==> src/rtl/fprint_compare_unit.sv <==
// Fingerprint comparison control for a DMR core pair: CSR file, RAM queue pointers, pairwise comparator.
// CSR: waitrequest drops for one cycle at least one cycle after the strobe; comparator: 3 cycles per pair.
// A comparator status post beats a CPU access in the same cycle, which then stalls one extra cycle.
module fprint_compare_unit #(
    parameter int KEY_WIDTH  = 4,
    parameter int ADDR_WIDTH = 10,
    parameter int CRC_WIDTH  = 32
) (
    input  logic                        clk,
    input  logic                        reset,
    input  logic [9:0]                  csr_address,
    input  logic                        csr_read,
    input  logic                        csr_write,
    input  logic [31:0]                 csr_writedata,
    output logic [31:0]                 csr_readdata,
    output logic                        csr_waitrequest,
    output logic                        irq,
    input  logic [3:0]                  asg_phys_core,
    input  logic [KEY_WIDTH-1:0]        asg_task,
    output logic                        asg_logical_core,
    output logic                        asg_valid,
    input  logic                        fp_push,
    output logic [ADDR_WIDTH-1:0]       fp_push_addr,
    input  logic [(1<<KEY_WIDTH)-1:0]   checkin,
    output logic [ADDR_WIDTH-1:0]       tail_addr0,
    output logic [ADDR_WIDTH-1:0]       tail_addr1,
    input  logic [CRC_WIDTH-1:0]        fprint0,
    input  logic [CRC_WIDTH-1:0]        fprint1
);
    localparam int NTASK = 1 << KEY_WIDTH;

    typedef enum logic [1:0] {ST_IDLE, ST_READ, ST_CMP} state_t;
    state_t state, state_nxt;

    logic [ADDR_WIDTH-1:0] start_ptr [2][NTASK];
    logic [ADDR_WIDTH-1:0] end_ptr   [2][NTASK];
    logic [ADDR_WIDTH-1:0] head      [2][NTASK];
    logic [ADDR_WIDTH-1:0] tail      [2][NTASK];
    logic [3:0]            asg_tbl   [2][NTASK];
    logic [1:0][NTASK-1:0] asg_ok;

    logic [NTASK-1:0] success, fail, mismatch, cpend, checkin_q;
    logic [NTASK-1:0] ne0, ne1, ready, post_ok, blocked, post_vec;
    logic             exc, ack;
    logic [KEY_WIDTH-1:0] cur_task, last_task, pick_rdy, pick_post;
    logic             found_rdy, found_post, start_rd, post_now, cmp_adv;

    logic [1:0]           region;
    logic                 dir_hit, dir_wr_req, dir_busy, asg_hit, acc_wr, acc_rd;
    logic                 wr_start, wr_end, wr_asg, wr_exc, m0, m1, dir_c;
    logic [KEY_WIDTH-1:0] dir_k, asg_wr_task;
    logic                 unused_wdata;

    function automatic logic [ADDR_WIDTH-1:0] ptr_next(input logic [ADDR_WIDTH-1:0] p,
                                                       input logic [ADDR_WIDTH-1:0] s,
                                                       input logic [ADDR_WIDTH-1:0] e);
        return (p == e) ? s : p + {{(ADDR_WIDTH-1){1'b0}}, 1'b1};
    endfunction

    // CSR decode
    assign region      = csr_address[9:8];
    assign dir_c       = csr_address[6];
    assign dir_k       = csr_address[KEY_WIDTH-1:0];
    assign dir_hit     = !csr_address[7] && (int'(csr_address[5:0]) < NTASK);
    assign asg_hit     = (region == 2'd0) && !csr_address[7] && (csr_address[5:0] == 6'd3);
    assign acc_wr      = ack && csr_write;
    assign acc_rd      = ack && !csr_write && csr_read;
    assign wr_start    = acc_wr && dir_hit && (region == 2'd1);
    assign wr_end      = acc_wr && dir_hit && (region == 2'd2);
    assign wr_asg      = acc_wr && asg_hit;
    assign wr_exc      = acc_wr && (csr_address == 10'h000);
    assign asg_wr_task = csr_writedata[4 +: KEY_WIDTH];
    assign unused_wdata = ^csr_writedata[31:ADDR_WIDTH];

    // A pending directory write freezes its task for the comparator.
    assign dir_wr_req = csr_write && dir_hit && ((region == 2'd1) || (region == 2'd2));
    assign blocked    = dir_wr_req ? (NTASK'(1) << dir_k) : '0;
    assign dir_busy   = dir_wr_req && (state != ST_IDLE) && (dir_k == cur_task);

    assign csr_waitrequest = !ack;
    assign irq             = exc;

    always_comb begin
        csr_readdata = '0;
        if (acc_rd) begin
            if (csr_address == 10'h000)            csr_readdata = {31'b0, exc};
            else if (csr_address == 10'h001)       csr_readdata = 32'(success);
            else if (csr_address == 10'h002)       csr_readdata = 32'(fail);
            else if (dir_hit && region == 2'd1)    csr_readdata = 32'(start_ptr[dir_c][dir_k]);
            else if (dir_hit && region == 2'd2)    csr_readdata = 32'(end_ptr[dir_c][dir_k]);
        end
    end

    assign m0               = asg_ok[0][asg_task] && (asg_tbl[0][asg_task] == asg_phys_core);
    assign m1               = asg_ok[1][asg_task] && (asg_tbl[1][asg_task] == asg_phys_core);
    assign asg_valid        = m0 || m1;
    assign asg_logical_core = !m0 && m1;
    assign fp_push_addr     = head[asg_logical_core][asg_task];

    always_comb begin
        for (int t = 0; t < NTASK; t++) begin
            ne0[t] = head[0][t] != tail[0][t];
            ne1[t] = head[1][t] != tail[1][t];
        end
    end
    assign ready   = ne0 & ne1 & ~blocked;
    assign post_ok = cpend & ~ne0 & ~ne1 & ~blocked;

    // Round-robin from last serviced task + 1; posts go lowest-index first.
    always_comb begin
        found_rdy  = 1'b0;
        pick_rdy   = '0;
        found_post = 1'b0;
        pick_post  = '0;
        for (int i = 1; i <= NTASK; i++) begin
            if (!found_rdy && ready[last_task + KEY_WIDTH'(i)]) begin
                found_rdy = 1'b1;
                pick_rdy  = last_task + KEY_WIDTH'(i);
            end
        end
        for (int i = NTASK - 1; i >= 0; i--) begin
            if (post_ok[i]) begin
                found_post = 1'b1;
                pick_post  = KEY_WIDTH'(i);
            end
        end
    end

    always_ff @(posedge clk or negedge reset) begin
        if (!reset) state <= ST_IDLE;
        else        state <= state_nxt;
    end

    always_comb begin
        state_nxt = state;
        case (state)
            ST_IDLE: if (found_rdy) state_nxt = ST_READ;
            ST_READ: state_nxt = ST_CMP;
            ST_CMP:  state_nxt = ST_IDLE;
            default: state_nxt = ST_IDLE;
        endcase
    end

    always_comb begin
        start_rd = 1'b0;
        post_now = 1'b0;
        cmp_adv  = 1'b0;
        case (state)
            ST_IDLE: begin
                start_rd = found_rdy;
                post_now = !found_rdy && found_post;
            end
            ST_CMP:  cmp_adv = 1'b1;
            default: ;
        endcase
    end
    assign post_vec = post_now ? (NTASK'(1) << pick_post) : '0;

    always_ff @(posedge clk or negedge reset) begin
        if (!reset) begin
            ack        <= 1'b0;
            exc        <= 1'b0;
            success    <= '0;
            fail       <= '0;
            mismatch   <= '0;
            cpend      <= '0;
            checkin_q  <= '0;
            cur_task   <= '0;
            last_task  <= '0;
            tail_addr0 <= '0;
            tail_addr1 <= '0;
        end else begin
            ack       <= (csr_read || csr_write) && !ack && !post_now && !dir_busy;
            checkin_q <= checkin;
            cpend     <= (cpend & ~post_vec) | (checkin_q & ~checkin);
            // CPU clear applies first so a same-cycle post is never lost.
            exc       <= (wr_exc ? 1'b0 : exc) | post_now;
            success   <= (wr_exc ? '0 : success) | (mismatch[pick_post] ? '0 : post_vec);
            fail      <= (wr_exc ? '0 : fail)    | (mismatch[pick_post] ? post_vec : '0);
            if (cmp_adv && (fprint0 != fprint1)) mismatch[cur_task] <= 1'b1;
            if (post_now) mismatch[pick_post] <= 1'b0;
            if (start_rd) begin
                cur_task   <= pick_rdy;
                last_task  <= pick_rdy;
                tail_addr0 <= tail[0][pick_rdy];
                tail_addr1 <= tail[1][pick_rdy];
            end
        end
    end

    always_ff @(posedge clk or negedge reset) begin
        if (!reset) begin
            asg_ok <= '0;
            for (int c = 0; c < 2; c++) begin
                for (int t = 0; t < NTASK; t++) begin
                    start_ptr[c][t] <= '0;
                    end_ptr[c][t]   <= '0;
                    head[c][t]      <= '0;
                    tail[c][t]      <= '0;
                    asg_tbl[c][t]   <= '0;
                end
            end
        end else begin
            if (fp_push && asg_valid)
                head[asg_logical_core][asg_task] <= ptr_next(head[asg_logical_core][asg_task],
                    start_ptr[asg_logical_core][asg_task], end_ptr[asg_logical_core][asg_task]);
            if (cmp_adv) begin
                tail[0][cur_task] <= ptr_next(tail[0][cur_task], start_ptr[0][cur_task], end_ptr[0][cur_task]);
                tail[1][cur_task] <= ptr_next(tail[1][cur_task], start_ptr[1][cur_task], end_ptr[1][cur_task]);
            end
            if (wr_start) begin
                start_ptr[dir_c][dir_k] <= csr_writedata[ADDR_WIDTH-1:0];
                head[dir_c][dir_k]      <= csr_writedata[ADDR_WIDTH-1:0];
                tail[dir_c][dir_k]      <= csr_writedata[ADDR_WIDTH-1:0];
            end
            if (wr_end) end_ptr[dir_c][dir_k] <= csr_writedata[ADDR_WIDTH-1:0];
            if (wr_asg) begin
                asg_tbl[dir_c][asg_wr_task] <= csr_writedata[3:0];
                asg_ok[dir_c][asg_wr_task]  <= 1'b1;
            end
        end
    end
endmodule

==> config.mk <==
export PLATFORM = asap7
export DESIGN_NAME = fprint_compare_unit
export DESIGN_NICKNAME = d
export VERILOG_FILES = /design/src/rtl/fprint_compare_unit.sv
export SDC_FILE = /design/constraint.sdc
export NUM_CORES = 2
export LEC_CHECK = 0
export BUFFER_PORTS_ARGS = -buffer_cell BUFx2_ASAP7_75t_R
export CAP_MARGIN = 0
export CORE_ASPECT_RATIO = 1.75
export CORE_MARGIN = 2.5
export CORE_UTILIZATION = 60
export CORNER = WC
export DETAILED_ROUTE_END_ITERATION = 8
export PLACE_DENSITY = 0.79
export SETUP_SLACK_MARGIN = 15.0
export SLEW_MARGIN = 20
export SYNTH_ARGS = -nofsm -noshare
export SYNTH_HDL_FRONTEND = slang
export SYNTH_SLANG_ARGS = --single-unit
export TNS_END_PERCENT = 20
==> constraint.sdc <==
# times in ps, capacitances in fF
create_clock -name clk -period 3080 [get_ports clk]
set_clock_uncertainty 20 [all_clocks]
set_input_delay 616 -clock clk [delete_from_list [all_inputs] [get_ports clk]]
set_output_delay 616 -clock clk [all_outputs]
set_load 1 [all_outputs]
==> impl_metrics.sql <==
INSERT INTO impl_metrics (metric_group, metric, value, unit) VALUES
('setup_path', 'r2r_cells', '21', ''),
('setup_path', 'worst-path-buf-inv', '7', ''),
('yosys', 'synth-seq-cells', '1548', ''),
('die', 'initial_cell_density_of_the_core', '0.603', ''),
('yosys', 'synth-main-ff-cell', 'DFFASRHQNx1', ''),
('die', 'io-pin-count', '201', ''),
('placement', 'hpwl', '45.9', 'mm'),
('timing', 'fin_crit', '2585', 'ps'),
('clocking', 'post_cts.resized_instances', '0', ''),
('setup_path', 'worst_setup_path_start_kind', 'input port', ''),
('yosys', 'share_of_synthesized_registers_carrying_an_async_set_or_reset', '1.00', ''),
('global_route', 'grt_usage', '0.220', ''),
('routing', 'route.detailed.drc', '0', ''),
('routing', 'routed_via_density', '9.99', ''),
('timing', 'report.final.setup_viol', '0', ''),
('yosys', 'per_instance_average_area_after_synthesis', '0.131', 'µm²'),
('yosys', 'synthDominantCellAreaShare', '0.353', ''),
('clocking', 'worst_skew_pair.late_latency', '157', 'ps'),
('routing', 'post_route_antenna_net_violation_count', '0', ''),
('die', 'fp-row-count', '257', ''),
('routing', 'wl_per_cell', '4.54', 'µm'),
('setup_path', 'worst_r2r_startpoint', 'asg_tbl[16]$_DFFE_PN0P_', ''),
('finish', 'layout.nets', '13600', ''),
('power', 'largest_voltage_drop_on_the_vdd_net', '1950', 'µV'),
('global_route', 'grt_pass1_vias', '121000', ''),
('setup_path', 'cp_max_fo', '60', ''),
('routing', 'drt_first_iter_violations', '5513', ''),
('hold_path', 'worstHoldPathType', 'reg -> reg', ''),
('clocking', 'cts_setup_buffers', '0', ''),
('die', 'floorplan.die.width', '44.8', 'µm'),
('clocking', 'cts_tree', 'built', ''),
('finish', 'design_area', '1740', 'µm²'),
('run_status', 'result_of_the_run', 'finished clean', ''),
('clocking', 'hold_buffers', '0', ''),
('power', 'pwr_density_cell', '1330', 'nW/µm²'),
('placement', 'dpl-instance-area', '1690', 'µm²'),
('die', 'fp.coreArea', '2760', 'µm²'),
('clocking', 'ctsHtreeMaxLevel', '3', ''),
('timing', 'rsz_0062_raised_after_global_routing', 'no', ''),
('yosys', 'yosys_warnings', '1', ''),
('finish', 'flow.area_growth_from_synthesis', '4.91', '%'),
('die', 'die_h', '74.6', 'µm'),
('yosys', 'seq_area_frac_synth', '0.353', ''),
('timing', 'fmaxAchievable', '387', 'MHz'),
('setup_path', 'critical-path-max-stage-delay', '123', 'ps'),
('die', 'die-area', '3340', 'µm²'),
('setup_path', 'crit_top_cell', 'BUFx2', ''),
('yosys', 'synth_area_leaders', 'DFFASRHQNx1 35%, OA211x2 9.5%, NAND2x1 8.5%', ''),
('finish', 'layout-drive-gt1-share', '0.317', ''),
('routing', 'drt_pass1_iterations', '5', ''),
('clocking', 'tritoncts.num_buffers', '81', ''),
('setup_path', 'crit_path_cell_trace', 'BUFx2, INVx2, NAND2x1, BUFx2, OA33x2, NAND2x1, XNOR2x2, OR5x1, BUFx2, BUFx5, BUFx5, AO211x2, OA211x2, OR5x1, OA211x2, OR2x2, BUFx2', ''),
('routing', 'vias_after_detailed_routing', '142000', ''),
('finish', 'antenna-diode-count', '0', ''),
('placement', 'routabilityCongestion', '0.762', ''),
('yosys', 'synth_most_common_cell', 'NAND2x1', ''),
('timing', 'worst_slew_margin_relative_to_its_limit', '0.0477', ''),
('timing', 'timing_max_transition_violations_final', '0', ''),
('timing', 'setup_total_negative_slack', '0', 'ps'),
('clocking', 'cts_max_path_buffers', '3', ''),
('timing', 'hold_viol', '0', ''),
('setup_path', 'timing.critical_path.depth', '17', ''),
('global_route', 'grt_pass1_wl', '86.0', 'mm'),
('setup_path', 'worst_path_dominant_cell_family', 'buffers and inverters', ''),
('setup_path', 'regToRegSetupSlack', '1209', 'ps'),
('clocking', 'clk_root_buffer_cell', 'BUFx16f', ''),
('job', 'total_of_max_cap_violations', '0', ''),
('placement', 'port_buffers', '162', ''),
('timing', 'final_min_period_over_clock_period', '0.839', ''),
('finish', 'fillers', '14000', ''),
('global_route', 'grt_start_max_net_pins', '109', '');
report_power, final:
| group | internal [mW] | total [mW] | switching, mW | leakage (nW) |
|---|---|---|---|---|
| Combinational | 0.561 | 1.38 | 0.806 | 14200 |
| Clock | 0.237 | 0.419 | 0.181 | 970 |
| Sequential | 0.419 | 0.513 | 0.0908 | 3430 |
| Total | 1.22 | 2.31 | 1.08 | 18600 |
stage by stage:
step / power, mW / setup slack [ps] / util / hold slack, ps / instances
2_1_floorplan: 1.51 / 1023 / - / 51.5 / 14200
3_3_place_gp: 1.82 / 577 / 0.614 / 53.3 / 14000
3_5_place_dp: 1.84 / 558 / 0.614 / 54.5 / 14100
4_1_cts: 2.24 / 572 / 0.631 / 49.6 / 14200
5_1_grt: 2.32 / 533 / 0.632 / 50.6 / 14200
6_report: 2.31 / 495 / 0.632 / 50.5 / 14200
worst min path at each step:
stage / depth (start not counted) / to / startpoint
3_5_place_dp: 1 / cpend[15]$_DFF_PN0_ / checkin_q[15]$_DFF_PN0_
6_report: 1 / cpend[5]$_DFF_PN0_ / checkin_q[5]$_DFF_PN0_
4_1_cts: 1 / cpend[5]$_DFF_PN0_ / checkin_q[5]$_DFF_PN0_
2_1_floorplan: 1 / cpend[0]$_DFF_PN0_ / checkin_q[0]$_DFF_PN0_
5_1_grt: 1 / cpend[5]$_DFF_PN0_ / checkin_q[5]$_DFF_PN0_
3_3_place_gp: 1 / cpend[9]$_DFF_PN0_ / checkin_q[9]$_DFF_PN0_
layout make-up:
type | count | area (µm²) | share of cell area
Multi-Input combinational cell | 8506 | 918 | 0.527
Sequential cell | 1548 | 587 | 0.336
Tie cell | 1564 | 68.4 | 0.0392
Inverter | 1277 | 56.4 | 0.0324
Timing Repair Buffer | 531 | 49.5 | 0.0284
Clock buffer | 103 | 39.7 | 0.0228
Tap cell | 643 | 18.7 | 0.0107
Clock inverter | 43 | 6.17 | 0.00354
logic make-up (layout without fill, tap and decap cells):
logic type / Yosys count / after routing / synth area share
other cells: 2 / 1564 / 0.0000526
flops: 1548 / 1548 / 0.353
xor+xnor: 402 / 402 / 0.0388
compound gates: 4076 / 4076 / 0.296
buf+inv: 2602 / 1954 / 0.0946
simple gates: 4028 / 4028 / 0.218
registers in the layout (all words and copies together) (netlist names):
name	flops
tail_addr0	10
tail_addr1	10
start_ptr	320
last_task	4
mismatch	16
cpend	16
asg_ok	32
head	320
fail	16
asg_tbl	128
state	2
checkin_q	16
irq	1
tail	320
end_ptr	320
success	16
ack	1
metal layers:
metal	vias up	wire length, µm	GRT usage
M6	16	141	0.0000551
M2	75500	12900	0.374
M5	129	10900	0.223
M3	18200	29100	0.427
M4	3317	11300	0.0718
M7	-	124	0.00345
M1	44800	-	-
placed cells by master, fill, tap and decap left out, types with 86 or more instances in the layout:
master       instances
AO211x2            200
AO221x1            195
OR3x1              507
NOR2x1             437
AOI21x1             89
OA211x2           1359
AO21x1             954
NAND2x1           1618
OR2x2              140
AO33x2              98
TIEHIx1           1548
INVx1             1263
AND3x1             457
OA21x2             623
BUFx5               86
OAI21x1             95
DFFASRHQNx1       1548
BUFx2              316
OR4x1              180
AND4x1             111
AND2x2             459
AO222x2            145
OA222x2            150
XNOR2x2             98
XOR2x2             304
worst reg2reg max path: stages, from the launching register on:
cell	delay, ps
DFFASRHQNx1	98
NAND2x1	19
OA211x2	62
OA33x2	71
NAND2x1	29
XNOR2x2	56
OR5x1	73
BUFx2	83
AO21x2	91
INVx13	49
BUFx5	198
BUFx2	165
OA211x2	99
OR5x1	71
AND4x1	95
AO21x1	42
AND4x1	50
AND5x2	90
NAND2x2	51
AOI21x1	113
BUFx5	117
OA222x2	97
Power figures use the tool's default switching activity.
